### config.mk
export PLATFORM = ihp-sg13g2
export DESIGN_NAME = di_frame_capture
export DESIGN_NICKNAME = d
export VERILOG_FILES = /design/src/rtl/di_frame_capture.sv
export SDC_FILE = /design/constraint.sdc
export NUM_CORES = 1
export LEC_CHECK = 0
export ABC_AREA = 1
export BUFFER_PORTS_ARGS = -buffer_cell sg13g2_buf_2
export CELL_PAD_IN_SITES_DETAIL_PLACEMENT = 0
export CELL_PAD_IN_SITES_GLOBAL_PLACEMENT = 1
export CORE_UTILIZATION = 53
export DETAILED_ROUTE_END_ITERATION = 12
export GPL_TIMING_DRIVEN = 0
export PLACE_DENSITY_LB_ADDON = 0.1
export SLEW_MARGIN = 20
export SYNTH_ARGS = -nofsm -noshare
export SYNTH_HDL_FRONTEND = slang
export SYNTH_SLANG_ARGS = --single-unit
### constraint.sdc
create_clock -name QCLK -period 3.52 [get_ports QCLK]
set_input_delay 0.176 -clock QCLK [delete_from_list [all_inputs] [get_ports QCLK]]
set_output_delay 0.176 -clock QCLK [all_outputs]
set_load 0.05 [all_outputs]
### src/rtl/di_frame_capture.sv
// di_frame_capture
//   Hunts for a two-byte sync header on DI, reads a word count N, then
//   captures N payload words {DID,DI} into a first-word-fall-through FIFO
//   with SOF/EOF tags, and finally compares an XOR check byte.
//
// Ports
//   QCLK        clock, rising edge
//   RST_N       asynchronous active-low reset (release synchronised inside)
//   DI, DID     8-bit data lanes (DID only meaningful during payload)
//   DOUT*       FIFO head: data, SOF, EOF, VALID; DOUT_READY pops the head
//   FRAME_OK    one-cycle pulse, check byte matched
//   CHK_ERR     one-cycle pulse, check byte mismatch or zero length
//   OVF         sticky, a payload word was dropped on a full FIFO
//   FRAME_CNT   saturating count of FRAME_OK pulses
//   ERR_CNT     saturating count of CHK_ERR pulses
module di_frame_capture #(
    parameter logic [15:0] SYNC_WORD = 16'hEB90,
    parameter int          FIFO_AW   = 4
) (
    input  logic        QCLK,
    input  logic        RST_N,
    input  logic [7:0]  DI,
    input  logic [7:0]  DID,
    output logic [15:0] DOUT,
    output logic        DOUT_SOF,
    output logic        DOUT_EOF,
    output logic        DOUT_VALID,
    input  logic        DOUT_READY,
    output logic        FRAME_OK,
    output logic        CHK_ERR,
    output logic        OVF,
    output logic [15:0] FRAME_CNT,
    output logic [15:0] ERR_CNT
);
    localparam int DEPTH = 1 << FIFO_AW;

    typedef enum logic [2:0] {HUNT, HDR2, LEN, PAYLOAD, CHECK} state_t;

    // Reset asserts asynchronously but releases two edges after RST_N rises.
    logic [1:0] rst_sync;
    logic       rst_n_i;

    always_ff @(posedge QCLK or negedge RST_N) begin
        if (!RST_N) rst_sync <= 2'b00;
        else        rst_sync <= {rst_sync[0], 1'b1};
    end
    assign rst_n_i = rst_sync[1];

    logic [7:0] di_q, did_q;
    state_t     state, nstate;
    logic [7:0] len_r, wcnt, csum;
    logic       wr_req, ok_set, err_set, last_word;

    // FIFO signals
    logic [17:0]        mem [DEPTH];
    logic [FIFO_AW-1:0] wr_ptr, rd_ptr;
    logic [FIFO_AW:0]   mem_cnt, occ;
    logic               pop, load, full, wr_en;

    always_ff @(posedge QCLK or negedge rst_n_i) begin
        if (!rst_n_i) begin
            di_q  <= 8'h00;
            did_q <= 8'h00;
        end else begin
            di_q  <= DI;
            did_q <= DID;
        end
    end

    assign last_word = (wcnt == len_r - 8'd1);

    always_ff @(posedge QCLK or negedge rst_n_i) begin
        if (!rst_n_i) state <= HUNT;
        else          state <= nstate;
    end

    always_comb begin
        nstate  = state;
        wr_req  = 1'b0;
        ok_set  = 1'b0;
        err_set = 1'b0;
        case (state)
            HUNT: if (di_q == SYNC_WORD[15:8]) nstate = HDR2;
            HDR2: begin
                if (di_q == SYNC_WORD[7:0])       nstate = LEN;
                else if (di_q == SYNC_WORD[15:8]) nstate = HDR2;
                else                              nstate = HUNT;
            end
            LEN: begin
                if (di_q == 8'h00) begin
                    err_set = 1'b1;
                    nstate  = HUNT;
                end else begin
                    nstate  = PAYLOAD;
                end
            end
            PAYLOAD: begin
                wr_req = 1'b1;
                if (last_word) nstate = CHECK;
            end
            CHECK: begin
                if (di_q == csum) ok_set  = 1'b1;
                else              err_set = 1'b1;
                nstate = HUNT;
            end
            default: nstate = HUNT;
        endcase
    end

    // Frame datapath, status pulses and saturating counters
    always_ff @(posedge QCLK or negedge rst_n_i) begin
        if (!rst_n_i) begin
            len_r     <= 8'h00;
            wcnt      <= 8'h00;
            csum      <= 8'h00;
            FRAME_OK  <= 1'b0;
            CHK_ERR   <= 1'b0;
            FRAME_CNT <= 16'h0000;
            ERR_CNT   <= 16'h0000;
        end else begin
            if (state == LEN && di_q != 8'h00) begin
                len_r <= di_q;
                wcnt  <= 8'h00;
                csum  <= 8'h00;
            end
            if (state == PAYLOAD) begin
                wcnt <= wcnt + 8'd1;
                csum <= csum ^ di_q ^ did_q;
            end
            FRAME_OK <= ok_set;
            CHK_ERR  <= err_set;
            if (ok_set && FRAME_CNT != 16'hFFFF) FRAME_CNT <= FRAME_CNT + 16'd1;
            if (err_set && ERR_CNT != 16'hFFFF)  ERR_CNT   <= ERR_CNT + 16'd1;
        end
    end

    // FIFO: RAM plus a registered head. Occupancy counts both, so the
    // total capacity is exactly DEPTH words and a fresh word needs one
    // extra cycle to reach the head.
    assign pop   = DOUT_VALID & DOUT_READY;
    assign load  = (mem_cnt != '0) && (!DOUT_VALID || pop);
    assign occ   = mem_cnt + (FIFO_AW+1)'(DOUT_VALID);
    assign full  = (occ == (FIFO_AW+1)'(DEPTH));
    assign wr_en = wr_req && (!full || pop);

    always_ff @(posedge QCLK) begin
        if (wr_en) mem[wr_ptr] <= {wcnt == 8'h00, last_word, did_q, di_q};
    end

    always_ff @(posedge QCLK or negedge rst_n_i) begin
        if (!rst_n_i) begin
            wr_ptr     <= '0;
            rd_ptr     <= '0;
            mem_cnt    <= '0;
            DOUT       <= 16'h0000;
            DOUT_SOF   <= 1'b0;
            DOUT_EOF   <= 1'b0;
            DOUT_VALID <= 1'b0;
            OVF        <= 1'b0;
        end else begin
            if (wr_en) wr_ptr <= wr_ptr + (FIFO_AW)'(1);
            if (load)  rd_ptr <= rd_ptr + (FIFO_AW)'(1);
            mem_cnt <= mem_cnt + (FIFO_AW+1)'(wr_en) - (FIFO_AW+1)'(load);
            if (load) begin
                {DOUT_SOF, DOUT_EOF, DOUT} <= mem[rd_ptr];
                DOUT_VALID <= 1'b1;
            end else if (pop) begin
                DOUT_VALID <= 1'b0;
            end
            if (wr_req && full && !pop) OVF <= 1'b1;
        end
    end
endmodule
==> metrics.cfg, run 1 <==
[run_status]
outcome=finished clean

[die]
rows=66
io_pins=73
dieArea_sq_um=82200
core_area_sq_um=62600
fp.dieW_um=287
initial_utilization=0.536
dieHeight_um=287
well_tap_count=0

[grt]
final_global_route_overflow_total=0
via_count_of_the_first_global_routing_pass=16300
largest_net_degree_at_the_start_of_global_routing=9
wire_length_of_the_first_global_routing_pass_mm=128
grt_antenna_before_repair=0
groute.usage.overall=0.140

[clock_tree]
cts_inserted_buffers=59
cts-hold-fix-buffers=17
clk_transition_reported_paths_ns=0.03
clock_tree.buffer_depth=3
numClockSinks=400
cts-root-buf=sg13g2_buf_8
cts_resized=0
clk-insertion-delay-late_ns=0.35
post_cts_repair_setup_buffers=0
tritoncts=built
cts_htree_levels=3

[sta]
finalCritPeriodShare=0.726
grt_setup_unrepaired=false
worst_slack_ns=0.963
slew_viol_final=0
timing.final.crit_period_ns=2.56
number_of_max_fanout_violations_in_the_final_report=0
maxSlewHeadroom=0.815
hold_viol_final=0
final-setup-viol-count=0
finalClockSkew_ns=0.0172
achievable-frequency_mhz=391
final.setup.tns_ns=0
worstMarginPinSlew_ns=0.465

[drt]
detail-route-antenna-nets=0
wl_per_cell_um=33.5
drc_errors=0
wl_mm=89.2
routed-via-count=16700
routed_via_count_divided_by_cell_count=6.26
drt_first_iter_violations=1188
detail_route.first_pass.iterations=5

[placed_design]
placement.io_buffers=72
post-place-ws_ns=0.975
finalWeightedCongestion=0.498
hpwl_mm=70.0

[worst_setup_path]
list_of_cells_traversed_by_the_critical_path=inv_1 -> nor3_2 -> buf_1 -> nand3_1 -> buf_2 -> inv_1 -> nand2_1 -> nor2_1 -> nand2_1 -> buf_1 -> buf_1 -> buf_1 -> buf_1 -> o21ai_1
critical_path_class=flop to flop
worst_path_most_repeated_cell=sg13g2_buf_1
crit_required_ns=3.73
data_arrival_at_the_endpoint_of_the_critical_path_ns=2.77
worstSetupStartpointType=flop
critPathCaptureType=flop
critical-path-max-stage-delay_ns=0.27
critical_path.max_fanout=8
max_stage_delay_cell_worst_path=sg13g2_buf_1

[flow_run]
max-cap-violations=0

[yosys]
ys.flop_type=sg13g2_dfrbpq_1
yosysTopAreaCell=sg13g2_dfrbpq_1
synth.lib_cells_used.distinct=29
yosysWarnings=1
synthTopCellsByArea=sg13g2_dfrbpq_1 (58%), sg13g2_o21ai_1 (9.8%), sg13g2_nand2_1 (9.4%)
mappedNetlistArea_sq_um=33600
ys_seq_elements=400
syn-mean-instance-area_sq_um=16.4
synthDominantCellAreaShare=0.584
number_of_instances_in_the_synthesized_netlist=2045
seq_area_frac_synth=0.584

[power]
sw_frac_of_total=0.295
clock_power_share=0.221
power.net_switching_mw=5.12
power.internal_mw=12.3
share_of_total_power_in_combinational_logic=0.272
pwr_density_cell_nw_per_um2=427
max-vdd-ir-drop_v=0.0128
cell_leakage_power_nw=1610
p_seq_frac=0.507

[min_path]
hold_path.class=input port to flop

[final_layout]
post_route_cells_drive_above_1_share=0.0589
diodes=0
final_net_count=2680
areaGrowthSynthToFinish_pct=21.0

==> routing by layer <==
metal | part of all wire | routed length [um] | GRT usage | vias up
Metal3 | 0.45 | 40400 | 0.230 | 689
Metal2 | 0.47 | 41900 | 0.328 | 7848
Metal4 | 0.075 | 6690 | 0.0135 | 28
Metal5 | 0.0019 | 171 | 0 | -
Metal1 | - | - | - | 8111
==> layout make-up <==
type	instances	area, sq um
clock buffer	65	2750
inverter	92	501
sequential	400	19600
tie	289	2100
multi-input combinational	1392	12300
fill	3120	22000
buffer	160	1220
timing repair buffer	267	2220
==> flip-flops by register name, indices dropped and copies added, names as in the netlist, 2 cells and up <==
signal / flops
rd_ptr: 4
rst_sync: 2
DOUT: 16
wr_ptr: 4
mem: 288
state: 3
csum: 8
di_q: 8
ERR_CNT: 16
did_q: 8
wcnt: 8
mem_cnt: 5
FRAME_CNT: 16
len_r: 8
==> power groups by stage <==
stage | Clock, mW | Combinational [mW] | Sequential [mW]
global placement | 0 | 4.09 | 8.83
floorplan | 0 | 2.54 | 8.85
CTS | 3.83 | 4.58 | 8.80
finish | 3.84 | 4.72 | 8.81
detailed placement | 0 | 4.54 | 8.85
global route | 3.99 | 5.09 | 8.91
==> through the flow <==
step | utilization | std cells | total power [mW] | hold slack, ns | area, sq um
2_1_floorplan | - | 2333 | 11.4 | 0.184 | 35700
3_3_place_gp | 0.580 | 2405 | 12.9 | 0.186 | 36300
3_5_place_dp | 0.601 | 2583 | 13.4 | 0.193 | 37600
4_1_cts | 0.649 | 2665 | 17.2 | 0.0459 | 40600
5_1_grt | 0.649 | 2665 | 18.0 | 0.0745 | 40600
6_report | 0.649 | 2665 | 17.4 | 0.0782 | 40600
==> kinds of logic (layout without fill, tap and decap cells) <==
| kind of cell | count (synthesis) | after routing | synth area share |
|---|---|---|---|
| AO/OA/AOI/OAI | 510 | 510 | 0.143 |
| multiplexers | 1 | 1 | 0.000540 |
| AND/OR/NAND/NOR | 843 | 843 | 0.205 |
| XOR/XNOR | 38 | 38 | 0.0164 |
| other | 1 | 289 | 0.000216 |
| buffers and inverters | 252 | 584 | 0.0513 |
| flip-flops | 400 | 400 | 0.584 |
==> critical path: cells and delay by family, from the launching register on <==
| kind | cells | cell delay, ns |
|---|---|---|
| and+or+nand+nor | 5 | 0.74 |
| AOI/OAI and AO/OA | 1 | 0.14 |
| DFF | 1 | 0.19 |
| buffers and inverters | 8 | 1.35 |
==> cells in the mapped netlist, types with 2 or more instances <==
master / n
sg13g2_nand3b_1: 3
sg13g2_a22oi_1: 18
sg13g2_nand2b_1: 114
sg13g2_nand2_1: 434
sg13g2_dfrbpq_1: 400
sg13g2_buf_2: 4
sg13g2_a21oi_1: 96
sg13g2_buf_4: 2
sg13g2_nor4_1: 7
sg13g2_a21o_1: 19
sg13g2_a221oi_1: 13
sg13g2_nor2_1: 51
sg13g2_nor3_2: 6
sg13g2_nand2_2: 4
sg13g2_buf_1: 153
sg13g2_inv_1: 92
sg13g2_a21oi_2: 2
sg13g2_xor2_1: 14
sg13g2_and3_1: 3
sg13g2_o21ai_1: 362
sg13g2_nand3_1: 182
sg13g2_nand4_1: 10
sg13g2_nor2b_1: 13
sg13g2_xnor2_1: 24
sg13g2_nor3_1: 15
==> layout by cell type (no fill, tap or decap) <==
master / n
sg13g2_buf_16: 57
sg13g2_xor2_1: 14
sg13g2_a22oi_1: 18
sg13g2_xnor2_1: 24
sg13g2_buf_4: 2
sg13g2_a21o_1: 19
sg13g2_tiehi: 289
sg13g2_dlygate4sd3_1: 17
sg13g2_o21ai_1: 362
sg13g2_a21oi_1: 96
sg13g2_nor2_1: 51
sg13g2_nor3_1: 15
sg13g2_inv_1: 92
sg13g2_dfrbpq_1: 400
sg13g2_a221oi_1: 13
sg13g2_nand2b_1: 114
sg13g2_and3_1: 3
sg13g2_nor4_1: 7
sg13g2_buf_8: 9
sg13g2_nand2_1: 434
sg13g2_mux2_1: 1
sg13g2_a21oi_2: 2
sg13g2_nor2b_1: 13
sg13g2_nand3b_1: 3
sg13g2_nor2b_2: 1
sg13g2_buf_2: 76
sg13g2_buf_1: 331
sg13g2_nor3_2: 6
sg13g2_nand3_1: 182
sg13g2_nand4_1: 10
sg13g2_nand2_2: 4
==> path summary, 6_finish.rpt <==
path	depth (start not counted)	to	start	slack [ns]
setup reg to reg	14	mem[7][15]$_DFFE_PP_	state[1]$_DFFE_PN0P_	0.96
hold / removal	4	DOUT_VALID$_DFFE_PN0P_	DOUT_READY	0.08
min in group asynchronous	2	rst_sync[0]$_DFF_PN0_	RST_N	0.37
max in group asynchronous	6	csum[2]$_DFFE_PN0P_	rst_sync[1]$_DFF_PN0_	1.64
hold reg to reg	0	rst_sync[1]$_DFF_PN0_	rst_sync[0]$_DFF_PN0_	0.20
setup / recovery	14	mem[7][15]$_DFFE_PP_	state[1]$_DFFE_PN0P_	0.96
No activity file was read; power rests on OpenSTA's default activity.
==> inputs of run 2 (changes only) <==
--- a/config.mk
+++ b/config.mk
@@ -9,7 +9,7 @@
 export BUFFER_PORTS_ARGS = -buffer_cell sg13g2_buf_2
 export CELL_PAD_IN_SITES_DETAIL_PLACEMENT = 0
 export CELL_PAD_IN_SITES_GLOBAL_PLACEMENT = 1
-export CORE_UTILIZATION = 53
+export CORE_UTILIZATION = 49
 export DETAILED_ROUTE_END_ITERATION = 12
 export GPL_TIMING_DRIVEN = 0
 export PLACE_DENSITY_LB_ADDON = 0.1
==> constraint.sdc (replaced) <==
create_clock -name QCLK -period 2.55 [get_ports QCLK]
set_input_delay 0.1275 -clock QCLK [delete_from_list [all_inputs] [get_ports QCLK]]
set_output_delay 0.1275 -clock QCLK [all_outputs]
set_load 0.05 [all_outputs]
==> run 2 against run 1 <==
Against the previous run:
- first-iteration DRC count decreased by 12%
- clock-buffer cell count unchanged
- non-clock buffer count is the same
- largest power group unchanged
- cell area increased by 0.11%
- final cell count did not move
- core utilization down 4.3 points
==> metrics.cfg, run 2 (synthesis gave the netlist of run 1 again) <==
[power]
finalPower_mw=24.0  ; +38%
share_of_total_power_in_combinational_logic=0.272  ; about the same
p_seq_frac=0.507  ; about the same
pwr_density_cell_nw_per_um2=591  ; +38%
sw_frac_of_total=0.296  ; +0.00120
cell_leakage_power_nw=1890  ; +17%
power.internal_mw=16.9  ; +38%
power.net_switching_mw=7.11  ; +39%
max-vdd-ir-drop_v=0.0132  ; +3.0%
clock_power_share=0.221  ; about the same

[min_path]
hold_path.class=flop to flop

[final_layout]
registers.top_by_ff_count=mem
final_cell_mix=sg13g2_nand2_1 (434), sg13g2_dfrbpq_1 (399), sg13g2_o21ai_1 (362), sg13g2_buf_1 (322), sg13g2_tiehi (289)
areaGrowthSynthToFinish_pct=21.2
diodes=0  ; unchanged
post_route_cells_drive_above_1_share=0.0634  ; +0.00450
layout.cells.most_common=sg13g2_nand2_1
final_core_utilization=0.606  ; -0.0428
multiInputGateArea_sq_um=12300  ; about the same
final_net_count=2680  ; unchanged
seqCellArea_sq_um=19600  ; about the same
largest_reg_flops=288  ; unchanged
fill_cell_count=3512  ; +13%

[die]
dieHeight_um=297  ; +3.5%
initial_utilization=0.500  ; -0.0359
core_area_sq_um=67100  ; +7.2%
io_pins=73  ; unchanged
dieArea_sq_um=88100  ; +7.2%
rows=68  ; +3.0%
fp.dieW_um=297  ; +3.5%
well_tap_count=0  ; unchanged

[placed_design]
finalWeightedCongestion=0.483  ; -3.0%
post-place-ws_ns=-0.116  ; -1.09 ns
placement.io_buffers=72  ; unchanged
hpwl_mm=71.3  ; +1.9%

[worst_setup_path]
buffer_and_inverter_count_on_the_worst_path=7  ; -1
crit_required_ns=2.78  ; -0.95 ns
critPathCaptureType=flop
critical_path.max_fanout=8  ; unchanged
data_arrival_at_the_endpoint_of_the_critical_path_ns=2.64  ; -0.13 ns
max_stage_delay_cell_worst_path=sg13g2_buf_1
worst_path_most_repeated_cell=sg13g2_buf_1
cell_family_with_most_cp_delay=buffers and inverters
critical-path-max-stage-delay_ns=0.36  ; +0.09 ns
worstSetupStartpointType=flop
critical_path_class=flop to flop
list_of_cells_traversed_by_the_critical_path=buf_1 -> buf_1 -> inv_1 -> buf_1 -> buf_1 -> buf_1 -> buf_1 -> nand2b_1 -> nand3_1 -> nand3_1 -> nand3_1 -> a21oi_1 -> a21o_1

[clock_tree]
tritoncts=built
cts-root-buf=sg13g2_buf_8
numClockSinks=400  ; unchanged
clk-insertion-delay-late_ns=0.36  ; about the same
clk_transition_reported_paths_ns=0.03  ; about the same
clock_tree.buffer_depth=3  ; unchanged
cts_htree_levels=3  ; unchanged
cts_inserted_buffers=59  ; unchanged

[drt]
drc_errors=0  ; unchanged
wl_metal4_mm=6.32  ; -5.6%
wl_per_cell_um=34.0  ; +1.6%
routed_via_count_divided_by_cell_count=6.19  ; -1.1%
detail_route.wirelength.metal2_mm=42.7  ; +1.9%
detail_route.first_pass.iterations=5  ; unchanged
detail-route-antenna-nets=0  ; unchanged
metal3RoutedLength_mm=41.4  ; +2.3%
routed-via-count=16500  ; -1.1%
wl_mm=90.6  ; +1.6%
drt_first_iter_violations=1044  ; -12%

[sta]
worstMarginPinSlew_ns=0.486  ; +0.0214 ns
grt_setup_unrepaired=false
achievable-frequency_mhz=415  ; +6.2%
hold_viol_final=0  ; unchanged
final.setup.tns_ns=0  ; unchanged
finalClockSkew_ns=0.0191  ; +0.00189 ns
maxSlewHeadroom=0.806  ; -0.00855
timing.final.crit_period_ns=2.41  ; -0.149 ns
finalCritPeriodShare=0.944  ; +0.218
worst_slack_ns=0.142  ; -0.821 ns
number_of_max_fanout_violations_in_the_final_report=0  ; unchanged
final-setup-viol-count=0  ; unchanged
slew_viol_final=0  ; unchanged

[grt]
largest_net_degree_at_the_start_of_global_routing=9  ; unchanged
wire_length_of_the_first_global_routing_pass_mm=131  ; +2.2%
grt_antenna_before_repair=0  ; unchanged
via_count_of_the_first_global_routing_pass=16400  ; +0.85%
groute.usage.overall=0.133  ; -0.00738
final_global_route_overflow_total=0  ; unchanged

[run_status]
outcome=finished clean

[flow_run]
max-cap-violations=0  ; unchanged

-- run 2: metrics by stage --
| step | std cells | area [sq um] | hold WS (ns) |
|---|---|---|---|
| after floorplan | 2333 | 35700 | 0.160 |
| after global placement | 2405 | 36300 | 0.186 |
| after detailed placement | 2582 | 37600 | 0.184 |
| after CTS | 2665 | 40700 | 0.193 |
| after global routing | 2665 | 40700 | 0.176 |
| final | 2665 | 40700 | 0.198 |
-- run 2: power groups by stage --
stage	clock network, mW	logic [mW]	registers, mW
final	5.31	6.54	12.2
after global routing	5.55	7.10	12.3
after CTS	5.32	6.40	12.1
after detailed placement	0	6.35	12.2
after global placement	0	5.74	12.2
after floorplan	0	3.51	12.2
-- run 2: worst reg2reg max path, stage delays in order, from the launching register on --
cell	delay, ns
sg13g2_dfrbpq_1	0.19
sg13g2_buf_1	0.12
sg13g2_buf_1	0.18
sg13g2_inv_1	0.06
sg13g2_buf_1	0.11
sg13g2_buf_1	0.25
sg13g2_buf_1	0.24
sg13g2_buf_1	0.36
sg13g2_nand2b_1	0.13
sg13g2_nand3_1	0.06
sg13g2_nand3_1	0.15
sg13g2_nand3_1	0.16
sg13g2_a21oi_1	0.13
sg13g2_a21o_1	0.13
-- run 2: path summary, 6_finish.rpt --
path / from / endpoint / slack, ns / depth (start not counted)
max: rd_ptr[0]$_DFFE_PN0P_ / DOUT[6]$_DFFE_PN0P_ / 0.14 / 13
max reg2reg: rd_ptr[0]$_DFFE_PN0P_ / DOUT[6]$_DFFE_PN0P_ / 0.14 / 13
min: rst_sync[0]$_DFF_PN0_ / rst_sync[1]$_DFF_PN0_ / 0.20 / 0
max in group asynchronous: rst_sync[1]$_DFF_PN0_ / len_r[1]$_DFFE_PN0P_ / 0.98 / 4
min reg2reg: rst_sync[0]$_DFF_PN0_ / rst_sync[1]$_DFF_PN0_ / 0.20 / 0
min in group asynchronous: RST_N / rst_sync[0]$_DFF_PN0_ / 0.31 / 2
-- run 2: what timing repair did --
item | 4_1_cts | 5_1_grt
endpoints found under the hold margin | 19 | 0
pin swaps | 0 | 1
setup buffers | 0 | 1
endpoints found under the setup margin | 41 | 84
hold buffers | 18 | 0
resized for setup | 3 | 9
-- run 2: routing by layer --
layer,global-route usage,vias to the layer above,part of all wire
Metal4,0.0148,21,0.070
Metal3,0.220,627,0.46
Metal5,0.000776,-,0.0029
Metal1,-,8119,-
Metal2,0.306,7718,0.47
-- run 2: cell type report --
cell class / instances / share of cell area
sequential: 400 / 0.482
clock buffer: 65 / 0.0676
inverter: 92 / 0.0124
timing repair buffer: 268 / 0.0557
multi-input combinational: 1392 / 0.301
tie: 289 / 0.0515
buffer: 159 / 0.0298
==> inputs of run 3 (changes only) <==
--- a/config.mk
+++ b/config.mk
@@ -9,7 +9,7 @@
 export BUFFER_PORTS_ARGS = -buffer_cell sg13g2_buf_2
 export CELL_PAD_IN_SITES_DETAIL_PLACEMENT = 0
 export CELL_PAD_IN_SITES_GLOBAL_PLACEMENT = 1
-export CORE_UTILIZATION = 49
+export CORE_UTILIZATION = 38
 export DETAILED_ROUTE_END_ITERATION = 12
 export GPL_TIMING_DRIVEN = 0
 export PLACE_DENSITY_LB_ADDON = 0.1
==> run 3 against run 2 <==
Against the previous run:
- hold slack got worse by 0.11 ns
- sequential share of layout area decreased by 0.23 points
- largest cell class unchanged
- critical path depth unchanged
- critical endpoint is now DOUT[1]$_DFFE_PN0P_
==> metrics.cfg, run 3 (synthesis gave the netlist of run 1 again) <==
[drt]
detail_route.first_pass.iterations=4  ; -1
routed-via-count=16200  ; -1.4%
wl_mm=97.0  ; +7.1%
wl_per_cell_um=36.4  ; +7.1%
routed_via_count_divided_by_cell_count=6.10  ; -1.4%
drc_errors=0  ; unchanged
drt_first_iter_violations=916  ; -12%
detail-route-antenna-nets=0  ; unchanged

[die]
core_area_sq_um=87500  ; +30%
fp.dieW_um=332  ; +12%
initial_utilization=0.384  ; -0.116
dieHeight_um=332  ; +12%
well_tap_count=0  ; unchanged
rows=78  ; +15%
io_pins=73  ; unchanged
dieArea_sq_um=110000  ; +25%

[power]
cell_leakage_power_nw=3130  ; +66%
pwr_density_cell_nw_per_um2=600  ; +1.5%
max-vdd-ir-drop_v=0.0105  ; -21%

[worst_setup_path]
buffer_and_inverter_count_on_the_worst_path=7  ; unchanged
worstSetupStartpointType=flop
crit_required_ns=2.72  ; -0.06 ns
r2r_setup_slack_ns=0.10  ; -0.04 ns
cell_family_with_most_cp_delay=buffers and inverters
crit_start=rd_ptr[0]$_DFFE_PN0P_
max_stage_delay_cell_worst_path=sg13g2_buf_1
timing.reg2reg.worst_path_depth=13  ; unchanged
data_arrival_at_the_endpoint_of_the_critical_path_ns=2.62  ; -0.02 ns
list_of_cells_traversed_by_the_critical_path=buf_1 -> buf_1 -> inv_1 -> buf_1 -> buf_1 -> buf_1 -> buf_1 -> nand2b_1 -> nand3_1 -> nand3_1 -> nand3_1 -> a21oi_1 -> a21o_1
critical_path_class=flop to flop
crit-reg2reg-capture=DOUT[1]$_DFFE_PN0P_
critical_path.max_fanout=8  ; unchanged
critical-path-max-stage-delay_ns=0.36  ; about the same
critPathCaptureType=flop
worst_path_most_repeated_cell=sg13g2_buf_1
crit-reg2reg-launch=rd_ptr[0]$_DFFE_PN0P_

[clock_tree]
clock_tree.buffer_depth=3  ; unchanged
numClockSinks=400  ; unchanged
cts-root-buf=sg13g2_buf_16
clk_transition_reported_paths_ns=0.03  ; about the same
cts_htree_levels=3  ; unchanged
cts_inserted_buffers=59  ; unchanged
clk-insertion-delay-late_ns=0.29  ; -0.07 ns
tritoncts=built

[sta]
worstMarginPinSlew_ns=0.481  ; -0.00521 ns
hold_ws_ns=0.0877  ; -0.110 ns
slew_viol_final=0  ; unchanged
grt_setup_unrepaired=false
maxSlewHeadroom=0.808  ; +0.00208
worst_slack_ns=0.102  ; -0.0398 ns
final.setup.tns_ns=0  ; unchanged
number_of_max_fanout_violations_in_the_final_report=0  ; unchanged
finalClockSkew_ns=0.00844  ; -0.0106 ns
achievable-frequency_mhz=408  ; -1.6%
hold_viol_final=0  ; unchanged
finalCritPeriodShare=0.960  ; +0.0156
timing.final.crit_period_ns=2.45  ; +0.0398 ns
final-setup-viol-count=0  ; unchanged

[run_status]
outcome=finished clean

[final_layout]
final_cell_mix=sg13g2_nand2_1 (434), sg13g2_dfrbpq_1 (400), sg13g2_o21ai_1 (362), sg13g2_buf_1 (314), sg13g2_tiehi (289)
layout.cells.most_common=sg13g2_nand2_1
areaGrowthSynthToFinish_pct=21.7
post_route_cells_drive_above_1_share=0.0660  ; +0.00263
final_net_count=2680  ; unchanged
fill_cell_count=5199  ; +48%
diodes=0  ; unchanged
fin_area_sq_um=40900  ; +0.46%
registers.top_by_ff_count=mem
largest_reg_flops=288  ; unchanged
layout.cells.non_filler=2665  ; unchanged

[min_path]
hold_end=DOUT_VALID$_DFFE_PN0P_
hold_wc_startpoint=DOUT_READY
hold_path.class=input port to flop
timing.hold.worst_path_depth=4  ; +4

[grt]
via_count_of_the_first_global_routing_pass=16500  ; +0.29%
largest_net_degree_at_the_start_of_global_routing=9  ; unchanged
grt_antenna_before_repair=0  ; unchanged
groute.usage.overall=0.114  ; -0.0195
wire_length_of_the_first_global_routing_pass_mm=137  ; +5.0%
final_global_route_overflow_total=0  ; unchanged

[placed_design]
hpwl_mm=76.8  ; +7.7%
placement.io_buffers=72  ; unchanged
post-place-ws_ns=-0.0810  ; +0.0349 ns
dp_cells=2582  ; unchanged
placed_area_sq_um=37600  ; unchanged
finalWeightedCongestion=0.492  ; +1.9%

[flow_run]
max-cap-violations=0  ; unchanged

==> run 3: cell count changes in the layout (fill, tap and decap cells not counted) <==
cell,change
sg13g2_buf_1,-8
sg13g2_buf_16,+9
sg13g2_buf_2,+11
sg13g2_buf_4,-2
sg13g2_buf_8,-9
sg13g2_dfrbpq_1,+1
sg13g2_dfrbpq_2,-1
sg13g2_dlygate4sd3_1,-1
sg13g2_inv_1,+1
sg13g2_inv_2,-1
==> run 3: per-layer routing <==
metal   up-vias  GRT usage  wire length, um
Metal5        -          0               79
Metal4       13    0.00352             3520
Metal3      406      0.196            46200
Metal2     7709      0.260            47200
Metal1     8120          -                -
==> run 3: tightest hold or removal path, stage by stage <==
cell	delay (ns)
sg13g2_buf_2	0.06
sg13g2_nor2_1	0.04
sg13g2_inv_1	0.05
sg13g2_nand2_1	0.06
==> run 3: repair_timing <==
action	CTS	global route
hold buffers	17	0
setup buffers	0	2
hold endpoints to repair	18	0
setup endpoints to repair	9	96
resized for setup	6	12
pin swaps	0	1
==> run 3: worst max-delay path by stage <==
stage,slack (ns),cells past startpoint,end
2_1_floorplan,0.31,0,CHK_ERR$_DFF_PN0_
4_1_cts,0.007,14,mem[4][14]$_DFFE_PP_
3_3_place_gp,-0.89,0,DOUT[10]$_DFFE_PN0P_
6_report,0.10,13,DOUT[1]$_DFFE_PN0P_
5_1_grt,0.002,13,DOUT[3]$_DFFE_PN0P_
3_5_place_dp,-0.08,12,DOUT[8]$_DFFE_PN0P_
==> run 3: stage by stage <==
step / util / power [mW]
CTS: 0.467 / 24.4
floorplan: - / 15.7
finish: 0.467 / 24.5
global route: 0.467 / 25.5
global placement: 0.415 / 18.1
detailed placement: 0.430 / 18.7
==> run 3: layout make-up <==
| cell class | count | area [sq um] | area share |
|---|---|---|---|
| clock buffer | 65 | 2950 | 0.0721 |
| inverter | 92 | 503 | 0.0123 |
| sequential | 400 | 19600 | 0.479 |
| timing repair buffer | 268 | 2260 | 0.0553 |
| multi-input combinational | 1392 | 12300 | 0.300 |
| buffer | 159 | 1210 | 0.0297 |
| tie | 289 | 2100 | 0.0513 |
==> run 3: power by group <==
group          switching (mW)  internal [mW]
combinational            4.61           2.08
clock                    1.94           3.70
sequential              0.738           11.4
